--- src/rtl/pipe_stage_reg.sv ---
// Pipeline stage register with valid/ready handshake, 2-entry skid buffer, flush with bubble
// injection and occupancy report. Define PIPE_STAGE_REG_STALL_CNT_EN to add the Stall_Cnt output.
module pipe_stage_reg #(
  parameter int               WIDTH       = 32,
  parameter logic [WIDTH-1:0] RESET_VAL   = {WIDTH{1'b0}},
  parameter logic [WIDTH-1:0] BUBBLE_VAL  = {WIDTH{1'b0}},
  parameter int               STALL_CNT_W = 16
) (
  input  logic             Clk,
  input  logic             Clr,
  input  logic [WIDTH-1:0] D,
  input  logic             In_Valid,
  output logic             In_Ready,
  output logic [WIDTH-1:0] Q,
  output logic [WIDTH-1:0] Qn,
  output logic             Out_Valid,
  input  logic             Out_Ready,
  input  logic             Flush,
  output logic [1:0]       Occupancy
`ifdef PIPE_STAGE_REG_STALL_CNT_EN
  ,
  output logic [STALL_CNT_W-1:0] Stall_Cnt
`endif
);

  typedef enum logic [1:0] {
    ST_EMPTY = 2'd0,
    ST_ONE   = 2'd1,
    ST_TWO   = 2'd2
  } state_t;

  state_t           r_state;
  state_t           w_state_next;
  logic [WIDTH-1:0] r_main;
  logic [WIDTH-1:0] r_skid;
  logic             w_in_fire;
  logic             w_out_fire;

  generate
    if (WIDTH < 1) begin : g_bad_width
      $error("pipe_stage_reg: WIDTH must be >= 1");
    end
    if (STALL_CNT_W < 1) begin : g_bad_cnt_w
      $error("pipe_stage_reg: STALL_CNT_W must be >= 1");
    end
  endgenerate

  assign w_in_fire  = In_Valid & In_Ready;
  assign w_out_fire = Out_Valid & Out_Ready;

  // State register
  always_ff @(posedge Clk) begin
    if (Clr) begin
      r_state <= ST_EMPTY;
    end else begin
      r_state <= w_state_next;
    end
  end

  // Next-state logic; a flush empties the stage regardless of handshakes
  always_comb begin
    w_state_next = r_state;
    if (Flush) begin
      w_state_next = ST_EMPTY;
    end else begin
      case (r_state)
        ST_EMPTY: if (w_in_fire) w_state_next = ST_ONE;
        ST_ONE: begin
          if (w_in_fire && !w_out_fire) begin
            w_state_next = ST_TWO;
          end else if (!w_in_fire && w_out_fire) begin
            w_state_next = ST_EMPTY;
          end
        end
        ST_TWO:   if (w_out_fire) w_state_next = ST_ONE;
        default:  w_state_next = ST_EMPTY;
      endcase
    end
  end

  // Outputs decoded from registered state only, so In_Ready has no path from Out_Ready
  always_comb begin
    In_Ready  = (r_state != ST_TWO);
    Out_Valid = (r_state != ST_EMPTY);
    case (r_state)
      ST_ONE:  Occupancy = 2'd1;
      ST_TWO:  Occupancy = 2'd2;
      default: Occupancy = 2'd0;
    endcase
  end

  // Payload registers; SKID is left untouched by a flush since it can never become visible
  always_ff @(posedge Clk) begin
    if (Clr) begin
      r_main <= RESET_VAL;
      r_skid <= RESET_VAL;
    end else if (Flush) begin
      r_main <= BUBBLE_VAL;
    end else begin
      case (r_state)
        ST_EMPTY: if (w_in_fire) r_main <= D;
        ST_ONE: begin
          if (w_in_fire && w_out_fire) begin
            r_main <= D;
          end else if (w_in_fire) begin
            r_skid <= D;
          end
        end
        ST_TWO:   if (w_out_fire) r_main <= r_skid;
        default:  ;
      endcase
    end
  end

  assign Q  = r_main;
  assign Qn = ~r_main;

`ifdef PIPE_STAGE_REG_STALL_CNT_EN
  logic [STALL_CNT_W-1:0] r_stall_cnt;

  // Saturating count of cycles where a live item is held back by downstream
  always_ff @(posedge Clk) begin
    if (Clr) begin
      r_stall_cnt <= '0;
    end else if (Out_Valid && !Out_Ready && (r_stall_cnt != {STALL_CNT_W{1'b1}})) begin
      r_stall_cnt <= r_stall_cnt + 1'b1;
    end
  end

  assign Stall_Cnt = r_stall_cnt;
`endif

endmodule
--- config.mk ---
export PLATFORM = ihp-sg13g2
export DESIGN_NAME = pipe_stage_reg
export DESIGN_NICKNAME = d
export VERILOG_FILES = /design/src/rtl/pipe_stage_reg.sv
export SDC_FILE = /design/constraint.sdc
export NUM_CORES = 1
export LEC_CHECK = 0
export ABC_AREA = 0
export BUFFER_PORTS_ARGS = -buffer_cell sg13g2_buf_4
export CAP_MARGIN = 20
export CORE_MARGIN = 20
export CORE_UTILIZATION = 57
export CTS_CLUSTER_DIAMETER = 30
export DETAILED_ROUTE_END_ITERATION = 6
export HOLD_SLACK_MARGIN = 0.08
export PLACE_DENSITY = 0.88
export SLEW_MARGIN = 25
export SYNTH_ARGS = -nofsm -noshare
export SYNTH_HDL_FRONTEND = slang
export SYNTH_SLANG_ARGS = --single-unit
export TNS_END_PERCENT = 30
--- constraint.sdc ---
create_clock -name Clk -period 2.3 [get_ports Clk]
set_input_delay 0.345 -clock Clk [delete_from_list [all_inputs] [get_ports Clk]]
set_output_delay 0.345 -clock Clk [all_outputs]
set_load 0.02 [all_outputs]
==> results of run 1 <==
## through the flow
step | power, W | instance area, um2
2_1_floorplan | 0.00176 | 6500
3_3_place_gp | 0.00189 | 7960
3_5_place_dp | 0.00190 | 7960
4_1_cts | 0.00278 | 8430
5_1_grt | 0.00285 | 8430
6_report | 0.00277 | 8430
## critical path: cells and delay by family (launching register included)
family        cells  cell delay, ns
flops             1            0.25
simple gates      1            0.20
buf+inv           3            0.38
## metal layers
| layer | vias up | track usage [%] |
|---|---|---|
| Metal5 | - | 0 |
| Metal4 | 0 | 0.163 |
| Metal3 | 44 | 13.3 |
| Metal2 | 1308 | 24.7 |
| Metal1 | 1554 | - |
## Yosys cell counts
cell type / number
nand3b_1: 1
a22oi_1: 1
or2_1: 2
a21oi_1: 65
tiehi: 1
nand2_1: 64
buf_1: 15
inv_1: 33
or4_1: 1
nor2b_1: 34
nand2b_1: 1
nor2b_2: 1
buf_8: 5
mux2_1: 33
nor3_1: 1
dfrbpq_1: 66
inv_2: 1
and2_1: 1
nor2_1: 34
buf_2: 1
buf_4: 4
## power groups by stage
stage	Combinational, W	Sequential, W	Clock (W)
floorplan	0.000129	0.00164	0
global placement	0.000267	0.00162	0
detailed placement	0.000274	0.00162	0
CTS	0.000277	0.00161	0.000894
global route	0.000302	0.00161	0.000936
finish	0.000277	0.00161	0.000890
## registers in the layout (all words and copies together) (netlist names)
| signal | flops |
|---|---|
| Q | 32 |
| r_skid | 32 |
| r_state | 2 |
## worst max-delay path by stage
| stage | depth (start not counted) | to | slack (ns) |
|---|---|---|---|
| final | 4 | In_Ready | 0.79 |
| after global routing | 7 | Q[3] | 0.69 |
| after detailed placement | 8 | Q[3] | 0.72 |
| after CTS | 4 | In_Ready | 0.79 |
| after floorplan | 3 | In_Ready | 1.21 |
| after global placement | 8 | Q[3] | 0.83 |
## logic make-up after synthesis
kind of cell	count (synthesis)
buffers and inverters	59
muxes	33
AOI/OAI and AO/OA	66
and+or+nand+nor	140
other	1
DFF	66
## layout make-up
type,count,area [um2]
multi-input combinational,239,2300
tie,66,479
timing repair buffer,138,1760
clock inverter,14,76.2
clock buffer,17,392
sequential,66,3230
inverter,34,187
fill,391,1620
==> metrics.md, run 1 <==
| Metric | Value |
|---|---|
| Required @ worst endpoint | `1.96 ns` |
| Drt wl/cell | `23.1 um` |
| Setup Buffers After CTS | `0` |
| Largest family of logic cells by synthesized area | `simple AND/OR/NAND/NOR gates` |
| Power spent charging and discharging nets | `0.000503 W` |
| Simple-gate share of the synthesized area | `18.3%` |
| Utilization after layout | `83.9%` |
| Number of max-fanout violations in the final report | `1` |
| Clock Latency Late Sink | `0.33 ns` |
| Hold-fix buffers, CTS | `0` |
| Commonest cells after routing, fill and taps aside | `105 x buf_4, 66 x dfrbpq_1, 66 x tiehi, 65 x a21oi_1, 64 x nand2_1` |
| Clock power frac | `32.1%` |
| Sinks on the clock net | `66` |
| Post-cts gate resize count | `0` |
| Hold Path Depth | `2` |
| Uppermost layer routed | `Metal4` |
| HPWL after detailed placement | `10.5 mm` |
| Top fanout value on the critical path | `7` |
| Internal cell power | `0.00227 W` |
| Global route overflow | `0` |
| Final hold violations | `0` |
| Worst slack on hold paths | `0.168 ns` |
| Port bufs | `104` |
| Detail Route Metal3 WL | `5.47 mm` |
| Number of flip-flops and latches in the synthesized netlist | `66` |
| Fraction of final layout cells with drive strength greater than 1 | `21.6%` |
| Die Footprint | `0.0204 mm2` |
| X dimension of the die | `143 um` |
| Period utilization | `65.7%` |
| Setup repair after global routing missed its margin | `false` |
| Max-cap check violation count | `0` |
| Syn_area_per_cell | `16.5 um2` |
| Worst slew slack as a fraction of its limit | `86.4%` |
| Largest net degree at the start of global routing | `17` |
| Area of the core | `0.0100 mm2` |
| Setup TNS after final layout | `0 ns` |
| Area fraction of the dominant cell type after synthesis | `53.7%` |
| Category of the worst setup path capture point | `output port` |
| Metal4 layer wire length in the routed design | `276 um` |
| Cells after synthesis | `365` |
| Root Buffer | `buf_4` |
| Worst R2R End | `Q[3]` |
| Count of TritonRoute iterations in the first routing pass | `4` |
| Leakage dissipation | `166 nW` |
| Die Height | `143 um` |
| Most frequent standard cell in the layout excluding fill and tap cells | `buf_4` |
| Slowest cell on the critical path | `dfrbpq_1` |
| Result of the run | `complete, but fails checks` |
| Post-layout worst setup margin | `0.789 ns` |
| Overall Global Routing Usage | `9.19%` |
| TritonCTS Buffers | `17` |
| Sequential element share of the synthesized area | `53.7%` |
| Proportion of power drawn by flip-flops and latches | `57.9%` |
| Total wirelength of the detailed-routed design | `13.2 mm` |
| Antenna viol nets, final | `0` |
| Number of max-slew violations in the final report | `0` |
| Fmax | `0.662 GHz` |
| Hold Path End | `r_skid[30]` |
| Post-synth top area cell | `dfrbpq_1` |
| Max Buffers Root-to-Sink | `2` |
| Weighted congestion reported at the end of routability-driven placement | `0.532` |
| Slowest cell delay on critical path | `0.25 ns` |
| Clock-pin slew on the worst setup and hold paths | `0.03 ns` |
| Antenna violations before repair | `0` |
| Violation count after the first detailed-routing iteration | `194` |
| Inserted tap cell count | `0` |
| Setup violations, final | `0` |
| Power Dens Cells | `329 mW/mm2` |
| DRT Metal2 WL | `7.50 mm` |
| RR Startpoint | `r_state[1]` |
| Clock tree skew after final layout | `0.00504 ns` |
| Number of synthesis warnings | `1` |
| Number of global-route vias before repair | `3043` |
| Biggest area contributors in the synthesized netlist | `dfrbpq_1 54%, mux2_1 9.9%, a21oi_1 9.8%` |
| Worst setup slack for register-to-register paths | `0.81 ns` |
| Critical path cell sequence | `nor2b_1 -> inv_2 -> buf_1 -> buf_4` |
| Effective utilization at floorplan | `60.0%` |
| Hold Path Origin | `Clr` |
| Synthesized area | `0.00603 mm2` |
| Clock tree from TritonCTS | `built` |
| Placed Cells | `543` |
| Combinational share of power | `10.0%` |
| Min Tclk post-route | `1.51 ns` |
| Number of vias per cell | `5.06` |
| Arrival time of data at the critical path endpoint | `1.17 ns` |
| Failing checks | `max-fanout violations` |
| Drt drc | `0` |
| Diodes inserted | `0` |
| Switching portion of total power | `18.1%` |
| Nets@finish | `599` |
| Start-to-end type of the worst setup path | `register to output port` |
| Worst setup path startpoint | `r_state[1]` |
| Critical path launch point type | `register` |
| Synthesis-to-layout area growth | `39.9%` |
| Post-synthesis compound-gate area fraction | `9.97%` |
| Class of the tightest hold or removal check | `input port to register` |
| Maximum vdd ir drop | `3.32 mV` |
| Number of cells on the worst reg-to-reg path | `7` |
| Non-filler cells in the finished layout | `574` |
| Worst Max-Slew Pin Slew | `0.341 ns` |
| I/O pin count | `105` |
| Maximum level of the CTS H-tree | `4` |
| XOR/XNOR share of the synthesized area | `0%` |
| Count of standard-cell rows | `26` |
| First-pass GRT wire length | `20.6 mm` |
| Vias after detailed routing | `2906` |
| Multiplexer share of the synthesized area | `9.94%` |
| Setup Slack @ Placement | `0.715 ns` |
| Number of unique standard cell types used by synthesis | `21` |
No activity file was read; power rests on OpenSTA's default activity.
==> run 2: changes to the inputs <==
--- a/config.mk
+++ b/config.mk
@@ -9,11 +9,11 @@
 export BUFFER_PORTS_ARGS = -buffer_cell sg13g2_buf_4
 export CAP_MARGIN = 20
 export CORE_MARGIN = 20
-export CORE_UTILIZATION = 57
+export CORE_UTILIZATION = 53
 export CTS_CLUSTER_DIAMETER = 30
 export DETAILED_ROUTE_END_ITERATION = 6
 export HOLD_SLACK_MARGIN = 0.08
-export PLACE_DENSITY = 0.88
+export PLACE_DENSITY = 0.82
 export SLEW_MARGIN = 25
 export SYNTH_ARGS = -nofsm -noshare
 export SYNTH_HDL_FRONTEND = slang
==> constraint.sdc (replaced) <==
create_clock -name Clk -period 1.4 [get_ports Clk]
set_input_delay 0.21 -clock Clk [delete_from_list [all_inputs] [get_ports Clk]]
set_output_delay 0.21 -clock Clk [all_outputs]
set_load 0.02 [all_outputs]
==> run 2 against run 1 <==
- the flow still finishes with violations (max-fanout violations)
- register-to-register slack got worse by 0.60 ns
- hold slack got worse by 0.042 ns
- setup slack got worse by 0.70 ns
- critical path depth unchanged
- first-iteration DRC count decreased by 24%
- core utilization decreased by 0.18 points
- final area increased by 7.5%
- count of clock-buffer cells in the layout unchanged
- cell count increased by 7.1%
- critical path type unchanged
- largest cell class unchanged
- highest routed layer unchanged
==> metrics.md, run 2 (synthesis gave the netlist of run 1 again) <==
| Metric | Value |
|---|---|
| Result of the run | `complete, but fails checks` |
| Failing checks | `max-fanout violations` |
| Period utilization | `93.7%` |
| Proportion of power drawn by flip-flops and latches | `57.3%` |
| First-pass GRT wire length | `21.9 mm` |
| Start-to-end type of the worst setup path | `register to output port` |
| Top fanout value on the critical path | `8` |
| Antenna violations before repair | `0` |
| Worst Max-Slew Pin Slew | `0.231 ns` |
| RR Startpoint | `r_state[1]` |
| Sinks on the clock net | `66` |
| Uppermost layer routed | `Metal4` |
| Clock tree from TritonCTS | `built` |
| Setup repair after global routing missed its margin | `false` |
| Power spent charging and discharging nets | `0.000823 W` |
| Required @ worst endpoint | `1.19 ns` |
| Maximum vdd ir drop | `5.37 mV` |
| X dimension of the die | `147 um` |
| Violation count after the first detailed-routing iteration | `148` |
| Fillers | `395` |
| HPWL after detailed placement | `10.1 mm` |
| Nets@finish | `640` |
| Die Footprint | `0.0215 mm2` |
| Synthesis-to-layout area growth | `50.4%` |
| Fraction of final layout cells with drive strength greater than 1 | `21.5%` |
| Number of global-route vias before repair | `3228` |
| Maximum level of the CTS H-tree | `4` |
| Clock-pin slew on the worst setup and hold paths | `0.03 ns` |
| Setup violations, final | `0` |
| Diodes inserted | `0` |
| Worst slew slack as a fraction of its limit | `90.8%` |
| Clock Latency Late Sink | `0.33 ns` |
| Number of max-fanout violations in the final report | `1` |
| Worst setup path startpoint | `r_state[1]` |
| Number of max-slew violations in the final report | `0` |
| Critical path launch point type | `register` |
| Max Buffers Root-to-Sink | `2` |
| Power Dens Cells | `508 mW/mm2` |
| Count of TritonRoute iterations in the first routing pass | `4` |
| Hold Path Origin | `In_Valid` |
| Port bufs | `104` |
| Inserted tap cell count | `0` |
| Min Tclk post-route | `1.31 ns` |
| Die Height | `147 um` |
| Total wirelength of the detailed-routed design | `13.8 mm` |
| Drt wl/cell | `22.5 um` |
| Commonest cells after routing, fill and taps aside | `107 x buf_4, 66 x dfrbpq_1, 66 x tiehi, 65 x a21oi_1, 64 x nand2_1` |
| Internal cell power | `0.00379 W` |
| Weighted congestion reported at the end of routability-driven placement | `0.536` |
| Antenna viol nets, final | `0` |
| Clock power frac | `31.4%` |
| DRT Metal2 WL | `7.82 mm` |
| Category of the worst setup path capture point | `output port` |
| Drt drc | `0` |
| Count of standard-cell rows | `27` |
| Overall Global Routing Usage | `9.12%` |
| Worst slack on hold paths | `0.126 ns` |
| Switching portion of total power | `17.9%` |
| Clock tree skew after final layout | `0.00229 ns` |
| Vias after detailed routing | `3125` |
| Number of vias per cell | `5.08` |
| Setup Slack @ Placement | `0.226 ns` |
| Max-cap check violation count | `0` |
| Largest net degree at the start of global routing | `17` |
| Global route overflow | `0` |
| Post-layout worst setup margin | `0.0878 ns` |
| Final hold violations | `0` |
| Detail Route Metal3 WL | `5.58 mm` |
| Fmax | `0.762 GHz` |
| Arrival time of data at the critical path endpoint | `1.10 ns` |
| Effective utilization at floorplan | `55.7%` |
| I/O pin count | `105` |
| Setup TNS after final layout | `0 ns` |
| Metal4 layer wire length in the routed design | `430 um` |
| Class of the tightest hold or removal check | `input port to register` |
| Area of the core | `0.0108 mm2` |
| Root Buffer | `buf_4` |
| Combinational share of power | `11.3%` |
| TritonCTS Buffers | `17` |
| Setup Buffers After CTS | `0` |
| Leakage dissipation | `190 nW` |
| Most frequent standard cell in the layout excluding fill and tap cells | `buf_4` |
-- run 2: cell count changes in the layout (fill, tap and decap cells not counted) --
| cell | previous run | this run |
|---|---|---|
| buf_2 | 1 | 6 |
| nor2b_2 | 1 | 2 |
| nor2b_1 | 34 | 33 |
| buf_4 | 105 | 107 |
| dlygate4sd3_1 | 0 | 34 |
-- run 2: worst paths after layout --
check               endpoint  slack, ns  depth (start not counted)
setup / recovery    In_Ready       0.09                          4
hold / removal    r_state[0]       0.13                          3
setup reg to reg  r_skid[22]       0.21                          5
hold reg to reg   r_skid[11]       0.30                          2
-- run 2: timing repair --
item | in CTS | in global routing
hold buffers | 34 | 0
resized for setup | 2 | 1
setup endpoints to repair | 1 | 1
hold endpoints to repair | 33 | 0
-- run 2: routing by layer --
| layer | GRT usage [%] | up-vias |
|---|---|---|
| Metal1 | - | 1642 |
| Metal2 | 25.0 | 1401 |
| Metal3 | 12.9 | 82 |
| Metal4 | 0.129 | 0 |
| Metal5 | 0 | - |
-- run 2: area by class of cell --
cell class / count / area (um2) / area share [%]
Clock buffer: 17 / 392 / 4.32
Clock inverter: 14 / 76.2 / 0.841
Inverter: 34 / 187 / 2.06
Multi-Input combinational cell: 239 / 2310 / 25.5
Sequential cell: 66 / 3230 / 35.7
Tie cell: 66 / 479 / 5.29
Timing Repair Buffer: 179 / 2390 / 26.3
-- run 2: power by group through the flow --
| stage | Combinational (W) | Clock (W) | Sequential, W |
|---|---|---|---|
| after floorplan | 0.000212 | 0 | 0.00269 |
| after global placement | 0.000446 | 0 | 0.00266 |
| after detailed placement | 0.000453 | 0 | 0.00266 |
| after CTS | 0.000520 | 0.00147 | 0.00264 |
| after global routing | 0.000567 | 0.00156 | 0.00264 |
| final | 0.000522 | 0.00145 | 0.00264 |
-- run 2: worst max-delay path, cell delays in order (launching register included) --
cell and delay [ns]:
dfrbpq_1 0.24, nor2b_2 0.17, inv_2 0.12, buf_4 0.14, buf_4 0.10
-- run 2: metrics by stage --
stage                     std cells  utilization [%]  power [W]  area (um2)
after floorplan                 430                -    0.00290        6500
after global placement          550             74.2    0.00311        8030
after detailed placement        550             74.2    0.00312        8030
after CTS                       615             83.7    0.00463        9060
after global routing            615             83.7    0.00477        9060
final                           615             83.7    0.00461        9060
